The PDK used here is IHP SG13G2 with a modified .lib file: the timing, capacitance and power values were changed, while the .lef, .gds and wire RC files are unchanged. All results below are for the modified .lib, and differ from what the original PDK gives.

## src/rtl/dmem_arbiter.sv

```systemverilog
// Round-robin arbiter and access sequencer for the shared data-memory port.
// Requester 0 is the core load/store unit, requester 1 the program/debug loader.
// Each access runs IDLE -> ISSUE (one strobe cycle) -> WAIT (MEM_LAT cycles);
// the completion pulse lands in the following IDLE cycle, so arbitration for the
// next access overlaps it. Every output is a flop.
module dmem_arbiter #(
    parameter int unsigned MEM_LAT = 1
) (
    input  logic        clk,
    input  logic        rst,
    input  logic        r0_req,
    input  logic        r0_we,
    input  logic [31:0] r0_addr,
    input  logic [31:0] r0_wdata,
    input  logic [2:0]  r0_type,
    input  logic        r1_req,
    input  logic        r1_we,
    input  logic [31:0] r1_addr,
    input  logic [31:0] r1_wdata,
    input  logic [2:0]  r1_type,
    output logic        r0_gnt,
    output logic        r1_gnt,
    output logic        r0_done,
    output logic        r1_done,
    output logic [31:0] r0_rdata,
    output logic [31:0] r1_rdata,
    output logic        mem_R_en,
    output logic        mem_W_en,
    output logic [31:0] mem_addr,
    output logic [31:0] mem_wdata,
    output logic [2:0]  mem_RW_type,
    input  logic [31:0] mem_rdata
);

    typedef enum logic [1:0] {IDLE, ISSUE, WAIT} state_t;

    localparam logic [2:0] CNT_INIT = 3'(MEM_LAT - 1);

    state_t      state_q, state_n;
    logic        sel_q, sel_n;
    logic        last_q, last_n;
    logic        we_q, we_n;
    logic [2:0]  cnt_q, cnt_n;
    logic        win;

    logic        r0_gnt_n, r1_gnt_n, r0_done_n, r1_done_n;
    logic        mem_R_en_n, mem_W_en_n;
    logic [31:0] r0_rdata_n, r1_rdata_n, mem_addr_n, mem_wdata_n;
    logic [2:0]  mem_RW_type_n;

    // Next-state and next-output computation; outputs are registered below so
    // gnt/strobe appear in the ISSUE cycle and done in the cycle after WAIT ends.
    always_comb begin
        state_n       = state_q;
        sel_n         = sel_q;
        last_n        = last_q;
        we_n          = we_q;
        cnt_n         = cnt_q;
        r0_gnt_n      = 1'b0;
        r1_gnt_n      = 1'b0;
        r0_done_n     = 1'b0;
        r1_done_n     = 1'b0;
        mem_R_en_n    = 1'b0;
        mem_W_en_n    = 1'b0;
        r0_rdata_n    = r0_rdata;
        r1_rdata_n    = r1_rdata;
        mem_addr_n    = mem_addr;
        mem_wdata_n   = mem_wdata;
        mem_RW_type_n = mem_RW_type;
        // r1 wins when alone, or on a tie when r0 won most recently
        win           = r1_req & (~r0_req | ~last_q);

        case (state_q)
            IDLE: begin
                if (r0_req || r1_req) begin
                    sel_n         = win;
                    last_n        = win;
                    we_n          = win ? r1_we : r0_we;
                    mem_addr_n    = win ? r1_addr : r0_addr;
                    mem_wdata_n   = win ? r1_wdata : r0_wdata;
                    mem_RW_type_n = win ? r1_type : r0_type;
                    mem_R_en_n    = ~(win ? r1_we : r0_we);
                    mem_W_en_n    = win ? r1_we : r0_we;
                    r0_gnt_n      = ~win;
                    r1_gnt_n      = win;
                    state_n       = ISSUE;
                end
            end
            ISSUE: begin
                cnt_n   = CNT_INIT;
                state_n = WAIT;
            end
            WAIT: begin
                if (cnt_q == 3'd0) begin
                    state_n   = IDLE;
                    r0_done_n = ~sel_q;
                    r1_done_n = sel_q;
                    if (!we_q) begin
                        if (sel_q) r1_rdata_n = mem_rdata;
                        else       r0_rdata_n = mem_rdata;
                    end
                end else begin
                    cnt_n = cnt_q - 3'd1;
                end
            end
            default: state_n = IDLE;
        endcase
    end

    // State and output registers; reset abandons any access in flight.
    always_ff @(posedge clk or posedge rst) begin
        if (rst) begin
            state_q     <= IDLE;
            sel_q       <= 1'b0;
            last_q      <= 1'b1;
            we_q        <= 1'b0;
            cnt_q       <= '0;
            r0_gnt      <= 1'b0;
            r1_gnt      <= 1'b0;
            r0_done     <= 1'b0;
            r1_done     <= 1'b0;
            r0_rdata    <= '0;
            r1_rdata    <= '0;
            mem_R_en    <= 1'b0;
            mem_W_en    <= 1'b0;
            mem_addr    <= '0;
            mem_wdata   <= '0;
            mem_RW_type <= '0;
        end else begin
            state_q     <= state_n;
            sel_q       <= sel_n;
            last_q      <= last_n;
            we_q        <= we_n;
            cnt_q       <= cnt_n;
            r0_gnt      <= r0_gnt_n;
            r1_gnt      <= r1_gnt_n;
            r0_done     <= r0_done_n;
            r1_done     <= r1_done_n;
            r0_rdata    <= r0_rdata_n;
            r1_rdata    <= r1_rdata_n;
            mem_R_en    <= mem_R_en_n;
            mem_W_en    <= mem_W_en_n;
            mem_addr    <= mem_addr_n;
            mem_wdata   <= mem_wdata_n;
            mem_RW_type <= mem_RW_type_n;
        end
    end

endmodule

```

## config.mk

```make
export PLATFORM = ihp-sg13g2
export DESIGN_NAME = dmem_arbiter
export DESIGN_NICKNAME = d
export VERILOG_FILES = /design/src/rtl/dmem_arbiter.sv
export SDC_FILE = /design/constraint.sdc
export NUM_CORES = 1
export LEC_CHECK = 0
export BUFFER_PORTS_ARGS = -buffer_cell sg13g2_buf_2
export CORE_MARGIN = 20
export CORE_UTILIZATION = 40
export CTS_BUF_LIST = sg13g2_buf_4
export DETAILED_ROUTE_END_ITERATION = 16
export HOLD_SLACK_MARGIN = 0.1
export LIB_FILES = /design/modified/sg13g2_stdcell_typ_1p20V_25C.lib
export PLACE_DENSITY = 0.68
export SLEW_MARGIN = 20
export SYNTH_ARGS = -nofsm -noshare
export SYNTH_HDL_FRONTEND = slang
export SYNTH_SLANG_ARGS = --single-unit
export TNS_END_PERCENT = 10
```

## constraint.sdc

```tcl
create_clock -name clk -period 8.8 [get_ports clk]
set_input_delay 1.32 -clock clk [delete_from_list [all_inputs] [get_ports clk]]
set_output_delay 1.32 -clock clk [all_outputs]
set_load 0.05 [all_outputs]
```

## ihp-sg13g2_excerpts/config.mk

```make
# Excerpt of ihp-sg13g2/config.mk
# A value set with ?= is a default, which the design's own settings replace.
export DONT_USE_CELLS += \
sg13g2_lgcp_1 \
sg13g2_sighold \
sg13g2_slgcp_1 \
sg13g2_dfrbp_2
export IO_PLACER_V ?= Metal2
export IO_PLACER_H ?= Metal3
export MIN_ROUTING_LAYER    ?= Metal2
export MAX_ROUTING_LAYER    ?= Metal5
```

## ihp-sg13g2_excerpts/tech.lef

```lef
# Excerpt of ihp-sg13g2/lef/sg13g2_tech.lef
LAYER Metal1
  TYPE ROUTING ;
  DIRECTION HORIZONTAL ;
  PITCH 0.42 ;
  WIDTH 0.16 ;
END Metal1
LAYER Metal2
  TYPE ROUTING ;
  DIRECTION VERTICAL ;
  PITCH 0.48 ;
  WIDTH 0.20 ;
END Metal2
LAYER Metal3
  TYPE ROUTING ;
  DIRECTION HORIZONTAL ;
  PITCH 0.42 ;
  WIDTH 0.20 ;
END Metal3
LAYER Metal4
  TYPE ROUTING ;
  DIRECTION VERTICAL ;
  PITCH 0.48 ;
  WIDTH 0.20 ;
END Metal4
LAYER Metal5
  TYPE ROUTING ;
  DIRECTION HORIZONTAL ;
  PITCH 0.42 ;
  WIDTH 0.20 ;
END Metal5
# Excerpt of ihp-sg13g2/lef/sg13g2_stdcell.lef
SITE CoreSite
  CLASS CORE ;
  SIZE 0.48 BY 3.78 ;
END CoreSite
```

## ihp-sg13g2_excerpts/setRC.tcl

```tcl
# Excerpt of ihp-sg13g2/setRC.tcl
# Resistance in kohm and capacitance in pF, per um of wire. Final timing uses extracted values instead.
set_layer_rc -layer Metal2 -resistance 2.53519E-03 -capacitance 1.69121E-04
set_layer_rc -layer Metal3 -resistance 1.54329E-03 -capacitance 1.82832E-04
set_layer_rc -layer Metal4 -resistance 6.31424E-04 -capacitance 1.66454E-04
set_layer_rc -layer Metal5 -resistance 6.84051E-04 -capacitance 8.57431E-05
set_wire_rc -signal -resistance 2.07259E-03 -capacitance 1.73072E-04
set_wire_rc -clock -resistance 2.48603E-03 -capacitance 1.44812E-04
```

## ihp-sg13g2_excerpts/modified/cells.lib

```liberty
/* modified .lib (not the original values) */
/* An excerpt, not the whole library; the values are the modified ones that the flow read. It holds,
   for a selection of cell families, the type with the most instances after synthesis (run 1). It
   also covers part of the worst setup path after synthesis (run 1). Delay tables are given for some
   arcs of that path, cut to the rows and columns near its slews and loads. Further tables are
   examples, with their first few index points only. Other cells, attributes and tables are omitted.
   */
/* /design/modified/sg13g2_stdcell_typ_1p20V_25C.lib (modified) */
library (sg13g2_stdcell_typ_1p20V_25C) {
  delay_model : table_lookup;
  capacitive_load_unit (1,pf);
  leakage_power_unit : "1pW";
  time_unit : "1ns";
  voltage_unit : "1V";
  nom_voltage : 1.2;
  power_lut_template (POWER_7x7ds1) {
    variable_1 : input_transition_time;
    variable_2 : total_output_net_capacitance;
  }
  lu_table_template (TIMING_DELAY_7x7ds1) {
    variable_1 : input_net_transition;
    variable_2 : total_output_net_capacitance;
  }
  power_lut_template (passive_POWER_7x1ds1) {
    variable_1 : input_transition_time;
  }
  cell (sg13g2_a22oi_1) {
    area : 10.8486;
    cell_leakage_power : 104.149;
    pin (Y) {
      direction : "output";
      function : "!((A1*A2)+(B1*B2))";
      timing () {
        related_pin : "A1";
        timing_sense : negative_unate;
        timing_type : combinational;
        cell_rise (TIMING_DELAY_7x7ds1) {
          index_1 ("0.0186, 0.0966, 0.174");
          index_2 ("0.001, 0.0234");
          values ( \
            "0.0432602, 0.14844", \
            "0.0656224, 0.175085", \
            "0.0789204, 0.197263" \
          );
        }
      }
    }
    pin (A1) {
      direction : "input";
      capacitance : 0.00434505;
    }
    pin (A2) {
      direction : "input";
      capacitance : 0.00433397;
    }
    pin (B1) {
      direction : "input";
      capacitance : 0.00425302;
    }
    pin (B2) {
      direction : "input";
      capacitance : 0.00422155;
    }
  }
  cell (sg13g2_and2_1) {
    area : 9.072;
    cell_leakage_power : 103.208;
    pin (X) {
      direction : "output";
      function : "(A*B)";
      timing () {
        related_pin : "A";
        timing_sense : positive_unate;
        timing_type : combinational;
        cell_rise (TIMING_DELAY_7x7ds1) {
          index_1 ("0.0186, 0.0966, 0.174");
          index_2 ("0.001, 0.0234");
          values ( \
            "0.08022, 0.163449", \
            "0.11917, 0.203576", \
            "0.144729, 0.230136" \
          );
        }
      }
    }
    pin (A) {
      direction : "input";
      capacitance : 0.00256799;
    }
    pin (B) {
      direction : "input";
      capacitance : 0.00256148;
    }
  }
  cell (sg13g2_buf_1) {
    area : 7.2576;
    cell_leakage_power : 69.4997;
    pin (X) {
      direction : "output";
      function : "A";
      timing () {
        related_pin : "A";
        timing_sense : positive_unate;
        timing_type : combinational;
        cell_rise (TIMING_DELAY_7x7ds1) {
          index_1 ("0.0186, 0.0966, 0.174");
          index_2 ("0.001, 0.0234, 0.039, 0.0648");
          values ( \
            "0.0457248, 0.10609, 0.14618, 0.212353", \
            "0.0763364, 0.13729, 0.177445, 0.243515", \
            "0.095485, 0.157117, 0.197196, 0.263377" \
          );
        }
      }
    }
    pin (A) {
      direction : "input";
      capacitance : 0.00316875;
    }
  }
  cell (sg13g2_dfrbpq_1) {
    area : 48.9888;
    cell_leakage_power : 556.462;
    pin (Q) {
      direction : "output";
      function : "IQ";
      timing () {
        related_pin : "CLK";
        timing_sense : non_unate;
        timing_type : rising_edge;
        cell_rise (TIMING_DELAY_7x7ds1) {
          index_1 ("0.0186, 0.0966, 0.174");
          index_2 ("0.001, 0.0234");
          values ( \
            "0.182885, 0.259221", \
            "0.226843, 0.303851", \
            "0.256876, 0.333742" \
          );
        }
      }
    }
    pin (CLK) {
      direction : "input";
      capacitance : 0.0034898;
      internal_power () {
        rise_power (passive_POWER_7x1ds1) {
          index_1 ("0.0186, 0.0966");
          values ( \
            "0.00662808, 0.0063963" \
          );
        }
      }
    }
    pin (D) {
      direction : "input";
      capacitance : 0.00178872;
    }
    pin (RESET_B) {
      direction : "input";
      capacitance : 0.00640919;
    }
    ff (IQ,IQN) {
      clear : "RESET_B'";
      clocked_on : "CLK";
      next_state : "D";
    }
  }
  cell (sg13g2_inv_1) {
    area : 5.4432;
    cell_leakage_power : 48.5125;
    pin (Y) {
      direction : "output";
      function : "!(A)";
      timing () {
        related_pin : "A";
        timing_sense : negative_unate;
        timing_type : combinational;
        cell_rise (TIMING_DELAY_7x7ds1) {
          index_1 ("0.0186, 0.0966, 0.174");
          index_2 ("0.001, 0.0234, 0.039");
          values ( \
            "0.0166574, 0.0687665, 0.103791", \
            "0.0322651, 0.103177, 0.139597", \
            "0.040062, 0.130434, 0.171102" \
          );
        }
      }
    }
    pin (A) {
      direction : "input";
      capacitance : 0.00418648;
    }
  }
  cell (sg13g2_mux2_1) {
    area : 18.144;
    cell_leakage_power : 135.486;
    pin (X) {
      direction : "output";
      function : "(!S*A0)+(S*A1)";
      timing () {
        related_pin : "A0";
        timing_sense : positive_unate;
        timing_type : combinational;
        cell_rise (TIMING_DELAY_7x7ds1) {
          index_1 ("0.0186, 0.0966, 0.174");
          index_2 ("0.001, 0.0234, 0.039");
          values ( \
            "0.104202, 0.197346, 0.255893", \
            "0.151042, 0.244625, 0.3033", \
            "0.182917, 0.277677, 0.336541" \
          );
        }
      }
      internal_power () {
        related_pin : "S";
        rise_power (POWER_7x7ds1) {
          index_1 ("0.0186, 0.0966");
          index_2 ("0.001, 0.0234");
          values ( \
            "0.00571837, 0.00595814", \
            "0.00566082, 0.00588844" \
          );
        }
      }
    }
    pin (A0) {
      direction : "input";
      capacitance : 0.00400399;
    }
    pin (A1) {
      direction : "input";
      capacitance : 0.00415384;
    }
    pin (S) {
      direction : "input";
      capacitance : 0.00727245;
    }
  }
  cell (sg13g2_nand2b_1) {
    area : 9.072;
    pin (Y) {
      direction : "output";
      function : "!(!A_N*B)";
      timing () {
        related_pin : "B";
        timing_sense : negative_unate;
        timing_type : combinational;
        cell_rise (TIMING_DELAY_7x7ds1) {
          index_1 ("0.0186, 0.0966");
          index_2 ("0.001, 0.0234");
          values ( \
            "0.0204022, 0.07058", \
            "0.0408246, 0.104386" \
          );
        }
      }
    }
    pin (A_N) {
      direction : "input";
      capacitance : 0.00322874;
    }
    pin (B) {
      direction : "input";
      capacitance : 0.00435653;
    }
  }
  cell (sg13g2_nand3_1) {
    area : 9.072;
    pin (Y) {
      direction : "output";
      function : "!(A*B*C)";
      timing () {
        related_pin : "C";
        timing_sense : negative_unate;
        timing_type : combinational;
        cell_rise (TIMING_DELAY_7x7ds1) {
          index_1 ("0.0186, 0.0966");
          index_2 ("0.001, 0.0234");
          values ( \
            "0.0244815, 0.0747974", \
            "0.0481678, 0.108882" \
          );
        }
      }
    }
    pin (A) {
      direction : "input";
      capacitance : 0.00414687;
    }
    pin (B) {
      direction : "input";
      capacitance : 0.00433367;
    }
    pin (C) {
      direction : "input";
      capacitance : 0.00429;
    }
  }
  cell (sg13g2_nand4_1) {
    area : 10.8864;
    cell_leakage_power : 73.2574;
    pin (Y) {
      direction : "output";
      function : "!(A*B*C*D)";
      timing () {
        related_pin : "D";
        timing_sense : negative_unate;
        timing_type : combinational;
        cell_fall (TIMING_DELAY_7x7ds1) {
          index_1 ("0.174, 0.3294, 0.6408");
          index_2 ("0.001, 0.0234, 0.039");
          values ( \
            "0.09867, 0.24448, 0.34077", \
            "0.118942, 0.276132, 0.374842", \
            "0.146355, 0.329454, 0.434929" \
          );
        }
      }
      internal_power () {
        related_pin : "D";
        rise_power (POWER_7x7ds1) {
          index_1 ("0.0186, 0.0966, 0.174");
          index_2 ("0.001, 0.0234, 0.039");
          values ( \
            "0.00221519, 0.00217961, 0.00217707", \
            "0.00202328, 0.00210065, 0.00205225", \
            "0.00204476, 0.00204782, 0.00207184" \
          );
        }
      }
    }
    pin (A) {
      direction : "input";
      capacitance : 0.00413428;
    }
    pin (B) {
      direction : "input";
      capacitance : 0.00433489;
    }
    pin (C) {
      direction : "input";
      capacitance : 0.00436186;
    }
    pin (D) {
      direction : "input";
      capacitance : 0.00431905;
    }
  }
  cell (sg13g2_nor3_1) {
    area : 9.072;
    cell_leakage_power : 58.9521;
    pin (Y) {
      direction : "output";
      function : "!(A+B+C)";
      timing () {
        related_pin : "A";
        timing_sense : negative_unate;
        timing_type : combinational;
        cell_rise (TIMING_DELAY_7x7ds1) {
          index_1 ("0.0186, 0.0966, 0.174");
          index_2 ("0.001, 0.0234");
          values ( \
            "0.0836756, 0.300406", \
            "0.111551, 0.330253", \
            "0.128479, 0.353904" \
          );
        }
      }
    }
    pin (A) {
      direction : "input";
      capacitance : 0.00415515;
    }
    pin (B) {
      direction : "input";
      capacitance : 0.00417072;
    }
    pin (C) {
      direction : "input";
      capacitance : 0.00400029;
    }
  }
  cell (sg13g2_o21ai_1) {
    area : 9.072;
    cell_leakage_power : 82.316;
    pin (Y) {
      direction : "output";
      function : "!((A1+A2)*B1)";
      timing () {
        related_pin : "A1";
        timing_sense : negative_unate;
        timing_type : combinational;
        cell_rise (TIMING_DELAY_7x7ds1) {
          index_1 ("0.0186, 0.0966");
          index_2 ("0.001, 0.0234, 0.039");
          values ( \
            "0.070852, 0.237045, 0.350843", \
            "0.101069, 0.271394, 0.385492" \
          );
        }
      }
    }
    pin (A1) {
      direction : "input";
      capacitance : 0.00367499;
    }
    pin (A2) {
      direction : "input";
      capacitance : 0.00364125;
    }
    pin (B1) {
      direction : "input";
      capacitance : 0.0034985;
    }
  }
  cell (sg13g2_or2_2) {
    area : 10.8864;
    cell_leakage_power : 154.669;
    pin (X) {
      direction : "output";
      function : "(A+B)";
      timing () {
        related_pin : "A";
        timing_sense : positive_unate;
        timing_type : combinational;
        cell_rise (TIMING_DELAY_7x7ds1) {
          index_1 ("0.0186, 0.0966");
          index_2 ("0.001, 0.0468, 0.078");
          values ( \
            "0.0878822, 0.182407, 0.24003", \
            "0.142721, 0.23826, 0.295861" \
          );
        }
      }
    }
    pin (A) {
      direction : "input";
      capacitance : 0.00329116;
    }
    pin (B) {
      direction : "input";
      capacitance : 0.00306006;
    }
  }
}
```

# results with the modified .lib
# Cells and area after synthesis (run 1), for the excerpt's cell types
# synth_cell_usage
cell_type	count	total_area_um2
dfrbpq_1	145	7103.4
nand4_1	124	1349.9
o21ai_1	73	662.3
nand3_1	64	580.6
mux2_1	62	1124.9
buf_1	62	450.0
inv_1	12	65.3
and2_1	9	81.6
a22oi_1	7	75.9
nand2b_1	5	45.4
nor3_1	4	36.3
or2_2	1	10.9
types not in the excerpt (12)	30	384.7
all cells	598	11971.1

# Cell delays on the worst setup path before layout (run 1)
# Ideal clock, no wire load.
# synth_launch
kind	input -> register
port_arrival_ns	1.3200
# synth_arcs
cell_type	arc	edge_in_out	input_transition_ns	fanout	output_load_pF	arc_delay_ns
nand2b_1	B -> Y	fall -> rise	0.0000	1	0.0032	0.0202
buf_1	A -> X	rise -> rise	0.0220	6	0.0193	0.0963
buf_1	A -> X	rise -> rise	0.0803	10	0.0412	0.1765
buf_1	A -> X	rise -> rise	0.1615	10	0.0447	0.2086
nand4_1	D -> Y	rise -> fall	0.1748	1	0.0041	0.1191
nand3_1	C -> Y	fall -> rise	0.0787	1	0.0018	0.0448
# synth_path_end
arrival_ns	1.9853
required_time_ns	8.6606
slack_ns	6.6753

# results with the modified .lib
==> load_flow_metrics.sql, run 1 <==
INSERT INTO impl_metrics (metric_group, metric, value, unit) VALUES
('global_routing', 'number_of_antenna_violations_at_the_first_check_in_global_routing', '0', ''),
('detailed_routing', 'drt_first_iter_violations', '309', ''),
('timing', 'period_share', '30.23', '%'),
('global_routing', 'globalRoute.totalOverflow', '0', ''),
('power', 'p_leak', '1038', 'nW'),
('detailed_routing', 'detailroute.wirelength.metal4', '615', 'um'),
('cts', 'tritoncts_clock_tree', 'done', ''),
('cts', 'clk-insertion-delay-late', '0.38', 'ns'),
('status', 'violations', 'max-fanout violations', ''),
('power', 'sw_frac_of_total', '49.38', '%'),
('yosys', 'synthesis.nets', '770', ''),
('cts', 'clkTransAtPathRegs', '0.04', 'ns'),
('finish', 'share_of_cells_above_drive_strength_1', '35.64', '%'),
('yosys', 'synth-seq-area-share', '59.34', '%'),
('timing', 'timing.max_slew.rel_slack', '71.63', '%'),
('power', 'power.switching', '1.267', 'mW'),
('cts', 'post_cts.repair.setup_buffers', '0', ''),
('yosys', 'synth_cell_type_count', '24', ''),
('setup_path', 'category_of_the_worst_setup_path_launch_point', 'primary input', ''),
('yosys', 'yosysTopAreaCell', 'sg13g2_dfrbpq_1', ''),
('detailed_routing', 'routedLengthmetal2', '14970', 'um'),
('timing', 'timing.final.hold_violations', '0', ''),
('setup_path', 'maximum_fanout_count_along_the_critical_path', '8', ''),
('power', 'combinationalPowerShare', '48.8', '%'),
('floorplan', 'starting_density_of_the_core', '40.73', '%'),
('setup_path', 'cp-end-kind', 'flop', ''),
('status', 'status', 'finished, violations left', ''),
('place', 'gpl.final_weighted_congestion', '0.6441', ''),
('yosys', 'post_synth_main_area_contributors', 'sg13g2_dfrbpq_1 (59%), sg13g2_nand4_1 (11%), sg13g2_mux2_1 (9.4%)', ''),
('cts', 'cts_num_sinks', '145', ''),
('detailed_routing', 'via_count', '6247', ''),
('detailed_routing', 'drtAntennaViolNets', '0', ''),
('global_routing', 'grtUsageTotal', '9.703', '%'),
('power', 'clock_power_share', '15.3', '%'),
('cts', 'ctsRootBufferMaster', 'sg13g2_buf_4', ''),
('floorplan', 'io_pins', '309', ''),
('timing', 'max_slew_vio_count', '0', ''),
('timing', 'finalSetupViolCount', '0', ''),
('yosys', 'syn_area_per_cell', '20.02', 'um2'),
('finish', 'fin_nets', '1172', ''),
('global_routing', 'grt_max_degree', '17', ''),
('power', 'worst_ir_drop_vdd', '1.715', 'mV'),
('yosys', 'synth.top_cells.by_count', 'sg13g2_dfrbpq_1 (145), sg13g2_nand4_1 (124), sg13g2_o21ai_1 (73)', ''),
('detailed_routing', 'tritonroute_pass_1_iters', '4', ''),
('power', 'power.density', '162.2', 'mW/mm2'),
('cts', 'cts_resized', '0', ''),
('power', 'seq_power_share', '35.9', '%'),
('floorplan', 'core.rowCount', '45', ''),
('job', 'maxCapViolCount', '0', ''),
('detailed_routing', 'topRoutingLayerUsed', 'Metal4', ''),
('place', 'post-place-ws', '5.794', 'ns'),
('yosys', 'synth_cells', '598', ''),
('timing', 'clock-skew-final', '0.006566', 'ns'),
('power', 'power.internal', '1.298', 'mW'),
('setup_path', 'worst-endpoint-required', '9.04', 'ns'),
('cts', 'clockBufferDepth', '3', ''),
('finish', 'area.growth.synth_to_final', '32.12', '%'),
('setup_path', 'ff2ff_setup_slack', '6.38', 'ns'),
('detailed_routing', 'viasPerCell', '6.167', ''),
('place', 'place_hpwl', '27640', 'um'),
('detailed_routing', 'routed_wire_length_per_instance', '32.86', 'um'),
('cts', 'cts.hold.buffers_added', '0', ''),
('setup_path', 'ws_path_type', 'primary input to flop', ''),
('timing', 'worst_slack', '6.139', 'ns'),
('timing', 'fanout_violations', '1', ''),
('detailed_routing', 'drc', '0', ''),
('timing', 'max_slew.worst_pin.slew', '0.7112', 'ns'),
('yosys', 'synth.cell_area', '0.01197', 'mm2'),
('global_routing', 'vias_in_the_first_global_route', '6703', ''),
('floorplan', 'taps', '0', ''),
('yosys', 'ys_warn_count', '1', '');
==> metal layers <==
metal | global-route usage [%] | vias to the layer above
Metal1 | - | 3191
Metal2 | 21.12 | 2937
Metal3 | 17.95 | 119
Metal4 | 0 | 0
Metal5 | 0 | -
==> worst paths after layout <==
| check | cells after the start | end | from |
|---|---|---|---|
| max reg2reg | 9 | mem_addr[13] | state_q[1] |
| min | 2 | mem_RW_type[0] | mem_RW_type[0] |
| min in group asynchronous | 2 | mem_addr[10] | rst |
| max in group asynchronous | 7 | r1_rdata[24] | rst |
| max | 10 | mem_addr[17] | r1_req |
| min reg2reg | 2 | mem_RW_type[0] | mem_RW_type[0] |
==> flip-flops by register name, indices dropped and copies added (netlist names), 2 cells and up <==
| name | cells |
|---|---|
| cnt_q | 3 |
| mem_RW_type | 3 |
| mem_addr | 32 |
| mem_wdata | 32 |
| r0_rdata | 32 |
| r1_rdata | 32 |
| state_q | 2 |
==> power groups by stage <==
stage | clock network (mW) | logic (mW) | registers (mW)
after floorplan | 0 | 0.387 | 1.37
after global placement | 0 | 1.25 | 0.918
after detailed placement | 0 | 1.25 | 0.927
after CTS | 0.396 | 1.25 | 0.924
after global routing | 0.430 | 1.32 | 0.945
final | 0.392 | 1.25 | 0.922
==> worst max-delay path: stages <==
cell and delay, ns:
sg13g2_buf_2 0.09, sg13g2_nand2_1 0.14, sg13g2_buf_1 0.20, sg13g2_buf_1 0.20, sg13g2_buf_1 0.18, sg13g2_buf_1 0.17, sg13g2_buf_1 0.19, sg13g2_buf_1 0.21
sg13g2_nand4_1 0.14, sg13g2_nand3_1 0.04
==> through the flow <==
stage	area (um2)	power [mW]	util [%]	hold slack [ns]	instances
CTS	15820	2.573	53.81	0.3392	1013
floorplan	11970	1.759	-	0.3378	598
finish	15820	2.565	53.81	0.3362	1013
global placement	15020	2.165	51.11	0.3196	949
global route	15820	2.700	53.81	0.3535	1013
detailed placement	15020	2.176	51.11	0.3208	949
==> layout make-up <==
| cell class | instances | area [um2] |
|---|---|---|
| Clock buffer | 49 | 711.2 |
| Fill cell | 1616 | 13580 |
| Sequential cell | 145 | 7103 |
| Multi-Input combinational cell | 373 | 4255 |
| Inverter | 12 | 65.32 |
| Timing Repair Buffer | 419 | 3600 |
| Clock inverter | 15 | 81.65 |
==> cell usage in the layout, fill, tap and decap left out, types with 3 or more instances in the layout <==
| cell | netlist | layout |
|---|---|---|
| sg13g2_nor2_1 | 3 | 3 |
| sg13g2_mux2_1 | 62 | 62 |
| sg13g2_buf_2 | 3 | 308 |
| sg13g2_a221oi_1 | 6 | 6 |
| sg13g2_nand4_1 | 124 | 124 |
| sg13g2_nand3_1 | 64 | 64 |
| sg13g2_buf_1 | 62 | 111 |
| sg13g2_nand2_1 | 4 | 4 |
| sg13g2_inv_1 | 12 | 27 |
| sg13g2_dfrbpq_1 | 145 | 145 |
| sg13g2_nand2b_1 | 5 | 5 |
| sg13g2_o21ai_1 | 73 | 73 |
| sg13g2_a22oi_1 | 7 | 7 |
| sg13g2_and2_1 | 9 | 9 |
| sg13g2_buf_4 | 0 | 49 |
| sg13g2_nor3_1 | 4 | 4 |
==> cell families (layout without fill, tap and decap cells) <==
| logic type | after synthesis | in the layout | share of synthesized area [%] |
|---|---|---|---|
| simple gates | 220 | 220 | 18.63 |
| flops | 145 | 145 | 59.34 |
| compound gates | 89 | 89 | 7.182 |
| buf+inv | 80 | 495 | 5.123 |
| mux | 64 | 64 | 9.730 |
Note: power is estimated with default switching activity, not from simulation.
==> run 2: changes to the inputs <==
ABC_AREA = 1   (was default)
PLACE_DENSITY = 0.67   (was 0.68)
clock period = 2.8 ns   (was 8.8 ns; I/O delays follow)
# results with the modified .lib
==> load_flow_metrics.sql, run 2 <==
INSERT INTO impl_metrics (metric_group, metric, value, unit) VALUES
('status', 'status', 'finished, violations left', ''),
('status', 'violations', 'max-fanout violations', ''),
('yosys', 'synthMostInstantiatedCell', 'sg13g2_nand2_1', ''),
('finish', 'finalNonFillerCells', '1195', ''),
('setup_path', 'maximum_fanout_count_along_the_critical_path', '8', ''),
('setup_path', 'timing.critical_path.buf_inv', '7', ''),
('timing', 'setup_total_negative_slack', '0', 'ns'),
('setup_path', 'cp.arrival', '1.89', 'ns'),
('power', 'worst_ir_drop_vdd', '13.59', 'mV'),
('timing', 'timing.final.hold_violations', '0', ''),
('worst_hold_path', 'hold_class', 'primary input to flop', ''),
('yosys', 'post_synth_main_area_contributors', 'sg13g2_dfrbpq_1 (58%), sg13g2_nand2_1 (20%), sg13g2_nand4_1 (5.8%)', ''),
('detailed_routing', 'routed_wire_length_per_instance', '26.66', 'um'),
('timing', 'timing.max_slew.rel_slack', '82.12', '%'),
('setup_path', 'cp-end-kind', 'flop', ''),
('detailed_routing', 'tritonroute_pass_1_iters', '4', ''),
('setup_path', 'ff2ff_setup_slack', '1.15', 'ns'),
('yosys', 'ys_warn_count', '1', ''),
('cts', 'cts_made_buffers', '49', ''),
('floorplan', 'design.die.area', '0.04647', 'mm2'),
('setup_path', 'critical_path.top_delay_family', 'buffers and inverters', ''),
('setup_path', 'ws_path_type', 'flop to flop', ''),
('timing', 'clock-skew-final', '0.008522', 'ns'),
('yosys', 'ys_dominant_reg_cell', 'sg13g2_dfrbpq_1', ''),
('finish', 'final_core_util', '54.06', '%'),
('place', 'postPlaceCellArea', '0.01532', 'mm2'),
('yosys', 'synthesis.nets', '953', ''),
('setup_path', 'cpMaxStageDelayCell', 'sg13g2_dfrbpq_1', ''),
('finish', 'layout_common_cells', 'sg13g2_nand2_1 (336), sg13g2_buf_2 (313), sg13g2_dfrbpq_1 (145), sg13g2_buf_1 (97), sg13g2_nand2b_1 (73)', ''),
('detailed_routing', 'drc', '0', ''),
('global_routing', 'grtUsageTotal', '9.111', '%'),
('global_routing', 'globalRoute.totalOverflow', '0', ''),
('floorplan', 'starting_density_of_the_core', '41.38', '%'),
('timing', 'finalSetupViolCount', '0', ''),
('cts', 'tritoncts_clock_tree', 'done', ''),
('timing', 'max_slew_vio_count', '0', ''),
('power', 'power.density', '503.9', 'mW/mm2'),
('setup_path', 'timing.critical_path.mode_cell', 'sg13g2_buf_1', ''),
('detailed_routing', 'drtAntennaViolNets', '0', ''),
('setup_path', 'category_of_the_worst_setup_path_launch_point', 'flop', ''),
('yosys', 'synth_cell_type_count', '17', ''),
('yosys', 'syn_area_per_cell', '15.79', 'um2'),
('detailed_routing', 'via_count', '6434', ''),
('yosys', 'yosysTopAreaCell', 'sg13g2_dfrbpq_1', ''),
('finish', 'insertedDiodeCount', '0', ''),
('finish', 'share_of_cells_above_drive_strength_1', '30.63', '%'),
('finish', 'final_common_cell', 'sg13g2_nand2_1', ''),
('floorplan', 'core_area', '0.02980', 'mm2'),
('yosys', 'yosysTopAreaCellShare', '57.61', '%'),
('floorplan', 'dieWidth', '215.6', 'um'),
('cts', 'cts_htree_levels', '5', ''),
('timing', 'fanout_violations', '1', ''),
('finish', 'area.growth.synth_to_final', '30.67', '%'),
('global_routing', 'number_of_antenna_violations_at_the_first_check_in_global_routing', '0', ''),
('detailed_routing', 'drt_first_iter_violations', '249', ''),
('cts', 'clkTransAtPathRegs', '0.04', 'ns'),
('cts', 'clockBufferDepth', '3', ''),
('setup_path', 'worst-endpoint-required', '3.05', 'ns'),
('cts', 'cts_resized', '0', ''),
('detailed_routing', 'totalWireLength', '31860', 'um'),
('place', 'number_of_buffers_added_on_ports', '308', ''),
('floorplan', 'core.rowCount', '45', ''),
('yosys', 'synth_cells', '781', ''),
('global_routing', 'grt_first_pass_wirelength', '47440', 'um'),
('timing', 'timing.final.crit_period', '1.646', 'ns'),
('detailed_routing', 'viasPerCell', '5.384', ''),
('floorplan', 'taps', '0', ''),
('cts', 'post_cts.repair.setup_buffers', '0', ''),
('yosys', 'synth-seq-area-share', '57.61', '%'),
('place', 'dpl.cell_count', '1131', ''),
('cts', 'clk-insertion-delay-late', '0.38', 'ns'),
('cts', 'cts_num_sinks', '145', ''),
('power', 'p_leak', '1027', 'nW'),
('place', 'place_hpwl', '26120', 'um'),
('floorplan', 'die_height', '215.6', 'um'),
('global_routing', 'grt_max_degree', '17', ''),
('job', 'maxCapViolCount', '0', ''),
('floorplan', 'io_pins', '309', ''),
('yosys', 'synth-seq-cells', '145', ''),
('setup_path', 'critical_path.cell_chain', 'inv_1 > buf_1 > buf_1 > buf_1 > buf_1 > buf_1 > buf_1 > nand4_1 > nand2_1', ''),
('cts', 'ctsRootBufferMaster', 'sg13g2_buf_4', ''),
('cts', 'cts.hold.buffers_added', '0', ''),
('setup_path', 'critical-path-max-stage-delay', '0.22', 'ns'),
('global_routing', 'vias_in_the_first_global_route', '6926', ''),
('place', 'gpl.final_weighted_congestion', '0.6281', ''),
('yosys', 'synth.top_cells.by_count', 'sg13g2_nand2_1 (336), sg13g2_dfrbpq_1 (145), sg13g2_nand2b_1 (73)', ''),
('finish', 'stdcell_area', '0.01611', 'mm2'),
('power', 'totalPowerFinal', '8.119', 'mW'),
('timing', 'grt_setup_unrepaired', 'no', ''),
('finish', 'fin_nets', '1354', ''),
('timing', 'max_slew.worst_pin.slew', '0.4483', 'ns'),
('timing', 'period_share', '58.79', '%'),
('timing', 'max_freq', '0.6075', 'GHz'),
('yosys', 'synth.cell_area', '0.01233', 'mm2'),
('finish', 'n_fill_cell', '1726', '');
run 2: cell types whose count changed in the layout (fill, tap and decap cells not counted), moves of 5 or more:
cell             change
sg13g2_o21ai_1      -68
sg13g2_buf_1        -14
sg13g2_a221oi_1      -6
sg13g2_a21oi_1      +62
sg13g2_buf_2         +5
sg13g2_nand2_1     +332
sg13g2_and2_1        -9
sg13g2_nand3_1      -56
sg13g2_nand2b_1     +68
sg13g2_mux2_1       -62
sg13g2_nand4_1      -58
sg13g2_a22oi_1       -7
run 2: layout make-up:
class / count / area (um2) / area share (%)
Clock buffer: 49 / 711.2 / 4.414
Clock inverter: 15 / 81.65 / 0.5068
Inverter: 18 / 103.4 / 0.6419
Multi-Input combinational cell: 558 / 4569 / 28.36
Sequential cell: 145 / 7103 / 44.09
Timing Repair Buffer: 410 / 3544 / 21.99
run 2: worst min-delay path, cell delays in order:
cell and delay [ns]:
sg13g2_buf_2 0.06, sg13g2_nand4_1 0.04, sg13g2_nand2_1 0.03
run 2: worst paths after layout:
check	from	to	cells past startpoint
hold / removal	mem_rdata[27]	r0_rdata[27]	3
setup / recovery	we_q	r0_rdata[2]	9
max in group asynchronous	rst	r0_rdata[16]	5
hold reg to reg	cnt_q[2]	cnt_q[1]	2
setup reg to reg	we_q	r0_rdata[2]	9
min in group asynchronous	rst	r1_rdata[9]	2
run 2: logic make-up (layout without fill, tap and decap cells):
family	count (synthesis)	in the layout	share of synthesized area [%]
AOI/OAI and AO/OA	68	68	5.003
buffers and inverters	78	492	5.341
DFF	145	145	57.61
and+or+nand+nor	490	490	32.05
run 2: layer usage:
metal	GRT usage, %	routed length (um)	up-vias	part of all wire (%)
Metal1	-	-	3456	-
Metal4	0	383	0	1.2
Metal5	0	0	-	0
Metal2	19.39	14460	2913	45
Metal3	17.19	17020	65	53
run 2: power by group:
| part | total, mW | internal [mW] | switching (mW) |
|---|---|---|---|
| registers | 2.90 | 2.49 | 0.411 |
| clock network | 1.24 | 0.595 | 0.640 |
| logic | 3.98 | 0.960 | 3.02 |
| total | 8.12 | 4.04 | 4.07 |
run 2: metrics by stage:
step	hold slack [ns]	setup slack, ns
2_1_floorplan	0.3018	0.8113
3_3_place_gp	0.3069	1.051
3_5_place_dp	0.3129	1.055
4_1_cts	0.1817	1.156
5_1_grt	0.1527	1.053
6_report	0.2056	1.154
==> run 3: changes to the inputs <==
PLACE_DENSITY = 0.7   (was 0.67)
clock period = 1.45 ns   (was 2.8 ns; I/O delays follow)
# results with the modified .lib
==> load_flow_metrics.sql, run 3 (same netlist as run 2, synthesis figures left out) <==
INSERT INTO impl_metrics (metric_group, metric, value, unit) VALUES
('timing', 'period_share', '96.47', '%'),
('detailed_routing', 'drt_first_iter_violations', '453', ''),
('setup_path', 'ff2ff_setup_slack', '0.05', 'ns'),
('setup_path', 'worst-endpoint-required', '1.69', 'ns'),
('detailed_routing', 'totalWireLength', '38410', 'um'),
('cts', 'cts_htree_levels', '5', ''),
('power', 'power.density', '863.5', 'mW/mm2'),
('detailed_routing', 'viasPerCell', '5.508', ''),
('job', 'maxCapViolCount', '0', ''),
('setup_path', 'category_of_the_worst_setup_path_launch_point', 'flop', ''),
('finish', 'insertedDiodeCount', '0', ''),
('detailed_routing', 'via_count', '7662', ''),
('floorplan', 'core.rowCount', '45', ''),
('setup_path', 'worst_r2r_startpoint', 'state_q[1]', ''),
('power', 'worst_ir_drop_vdd', '12.63', 'mV'),
('cts', 'clk-insertion-delay-late', '0.39', 'ns'),
('floorplan', 'io_pins', '309', ''),
('cts', 'cts_made_buffers', '49', ''),
('setup_path', 'worst_r2r_endpoint', 'mem_wdata[14]', ''),
('cts', 'clockBufferDepth', '3', ''),
('finish', 'final_core_util', '64.58', '%'),
('cts', 'clkTransAtPathRegs', '0.04', 'ns'),
('global_routing', 'vias_in_the_first_global_route', '7934', ''),
('finish', 'n_fill_cell', '1440', ''),
('worst_hold_path', 'hold_class', 'primary input to flop', ''),
('detailed_routing', 'routed_wire_length_per_instance', '27.62', 'um'),
('global_routing', 'number_of_antenna_violations_at_the_first_check_in_global_routing', '0', ''),
('timing', 'max_freq', '0.7149', 'GHz'),
('floorplan', 'taps', '0', ''),
('place', 'place_hpwl', '26790', 'um'),
('timing', 'clock-skew-final', '0.01408', 'ns'),
('setup_path', 'rr_worst_depth', '8', ''),
('timing', 'max_slew_vio_count', '0', ''),
('place', 'number_of_buffers_added_on_ports', '308', ''),
('finish', 'finalNonFillerCells', '1391', ''),
('place', 'dpl.cell_count', '1160', ''),
('status', 'violations', 'max-fanout violations', ''),
('finish', 'layout_common_cells', 'sg13g2_nand2_1 (335), sg13g2_buf_2 (329), sg13g2_dlygate4sd3_1 (167), sg13g2_dfrbpq_1 (145), sg13g2_buf_1 (96)', ''),
('setup_path', 'ws_path_type', 'flop to flop', ''),
('cts', 'post_cts.repair.setup_buffers', '0', ''),
('setup_path', 'maximum_fanout_count_along_the_critical_path', '8', ''),
('setup_path', 'cp-end-kind', 'flop', ''),
('detailed_routing', 'drtAntennaViolNets', '0', ''),
('detailed_routing', 'drc', '0', ''),
('cts', 'ctsRootBufferMaster', 'sg13g2_buf_4', ''),
('global_routing', 'grtUsageTotal', '10.95', '%'),
('timing', 'finalSetupViolCount', '0', ''),
('timing', 'timing.final.crit_period', '1.399', 'ns'),
('timing', 'fanout_violations', '1', ''),
('floorplan', 'starting_density_of_the_core', '41.38', '%'),
('power', 'totalPowerFinal', '16.62', 'mW'),
('place', 'gpl.final_weighted_congestion', '0.6369', ''),
('finish', 'fin_nets', '1550', ''),
('status', 'status', 'finished, violations left', ''),
('global_routing', 'globalRoute.totalOverflow', '0', ''),
('timing', 'timing.final.hold_violations', '0', ''),
('finish', 'area.growth.synth_to_final', '56.08', '%'),
('floorplan', 'dieWidth', '215.6', 'um'),
('setup_path', 'cp.arrival', '1.64', 'ns'),
('finish', 'share_of_cells_above_drive_strength_1', '28.68', '%'),
('global_routing', 'grt_max_degree', '17', ''),
('setup_path', 'critical_path_start', 'state_q[1]', ''),
('detailed_routing', 'tritonroute_pass_1_iters', '5', ''),
('cts', 'tritoncts_clock_tree', 'done', ''),
('floorplan', 'die_height', '215.6', 'um'),
('power', 'p_leak', '852.4', 'nW'),
('cts', 'cts_num_sinks', '145', ''),
('setup_path', 'cp-endpoint', 'mem_wdata[14]', ''),
('timing', 'timing.max_slew.rel_slack', '81.05', '%'),
('finish', 'final_common_cell', 'sg13g2_nand2_1', ''),
('floorplan', 'core_area', '0.02980', 'mm2'),
('timing', 'worst_hold_slack', '0.1344', 'ns'),
('global_routing', 'grt_first_pass_wirelength', '56970', 'um'),
('timing', 'max_slew.worst_pin.slew', '0.4752', 'ns'),
('floorplan', 'design.die.area', '0.04647', 'mm2');
[run 3: how the worst min path moves through the flow]
| stage | cells past startpoint | end | start | slack, ns |
|---|---|---|---|---|
| floorplan | 2 | cnt_q[1] | cnt_q[2] | 0.30 |
| global placement | 2 | r0_rdata[27] | r0_rdata[27] | 0.31 |
| detailed placement | 2 | r1_rdata[5] | r1_rdata[5] | 0.31 |
| CTS | 4 | mem_W_en | r0_we | 0.12 |
| global route | 3 | we_q | r1_we | 0.13 |
| finish | 4 | mem_W_en | r0_we | 0.13 |
[run 3: metal layers]
layer | up-vias | routed length (um) | GRT usage [%]
Metal1 | 3860 | - | -
Metal2 | 3517 | 18260 | 25.91
Metal3 | 285 | 18040 | 17.83
Metal4 | 0 | 2113 | 0.9794
Metal5 | - | 0 | 0
[run 3: repair_timing]
item	4_1_cts	5_1_grt
hold buffers	167	0
setup endpoints to repair	0	26
gates resized for setup	0	10
hold endpoints to repair	132	0
[run 3: critical path: stages (launching register included)]
cell and delay (ns):
sg13g2_dfrbpq_1 0.25, sg13g2_nor2_2 0.08, sg13g2_o21ai_1 0.10, sg13g2_buf_4 0.19, sg13g2_buf_2 0.15, sg13g2_buf_8 0.10, sg13g2_nand2_1 0.04, sg13g2_nand2b_1 0.03
sg13g2_dlygate4sd3_1 0.33
[run 3: power by group]
group | internal [mW] | total [mW] | switching [mW]
clock network | 1.15 | 2.38 | 1.23
registers | 4.81 | 5.64 | 0.829
logic | 2.49 | 8.60 | 6.11
total | 8.45 | 16.6 | 8.17
[run 3: through the flow]
step                setup WS (ns)    TNS (ns)  area (um2)
global route           -0.0006017  -0.0007827       19250
finish                    0.05118           0       19250
detailed placement         0.1279           0       15690
CTS                       0.02298           0       19210
floorplan                  0.3272           0       12340
global placement           0.1547           0       15690
[run 3: final cells by class]
cell class,instances,area (um2),share of cell area (%)
timing repair buffer,606,6657,34.59
clock buffer,49,711.2,3.696
clock inverter,15,81.65,0.4242
multi-input combinational,558,4581,23.81
inverter,18,110.7,0.5751
sequential,145,7103,36.91
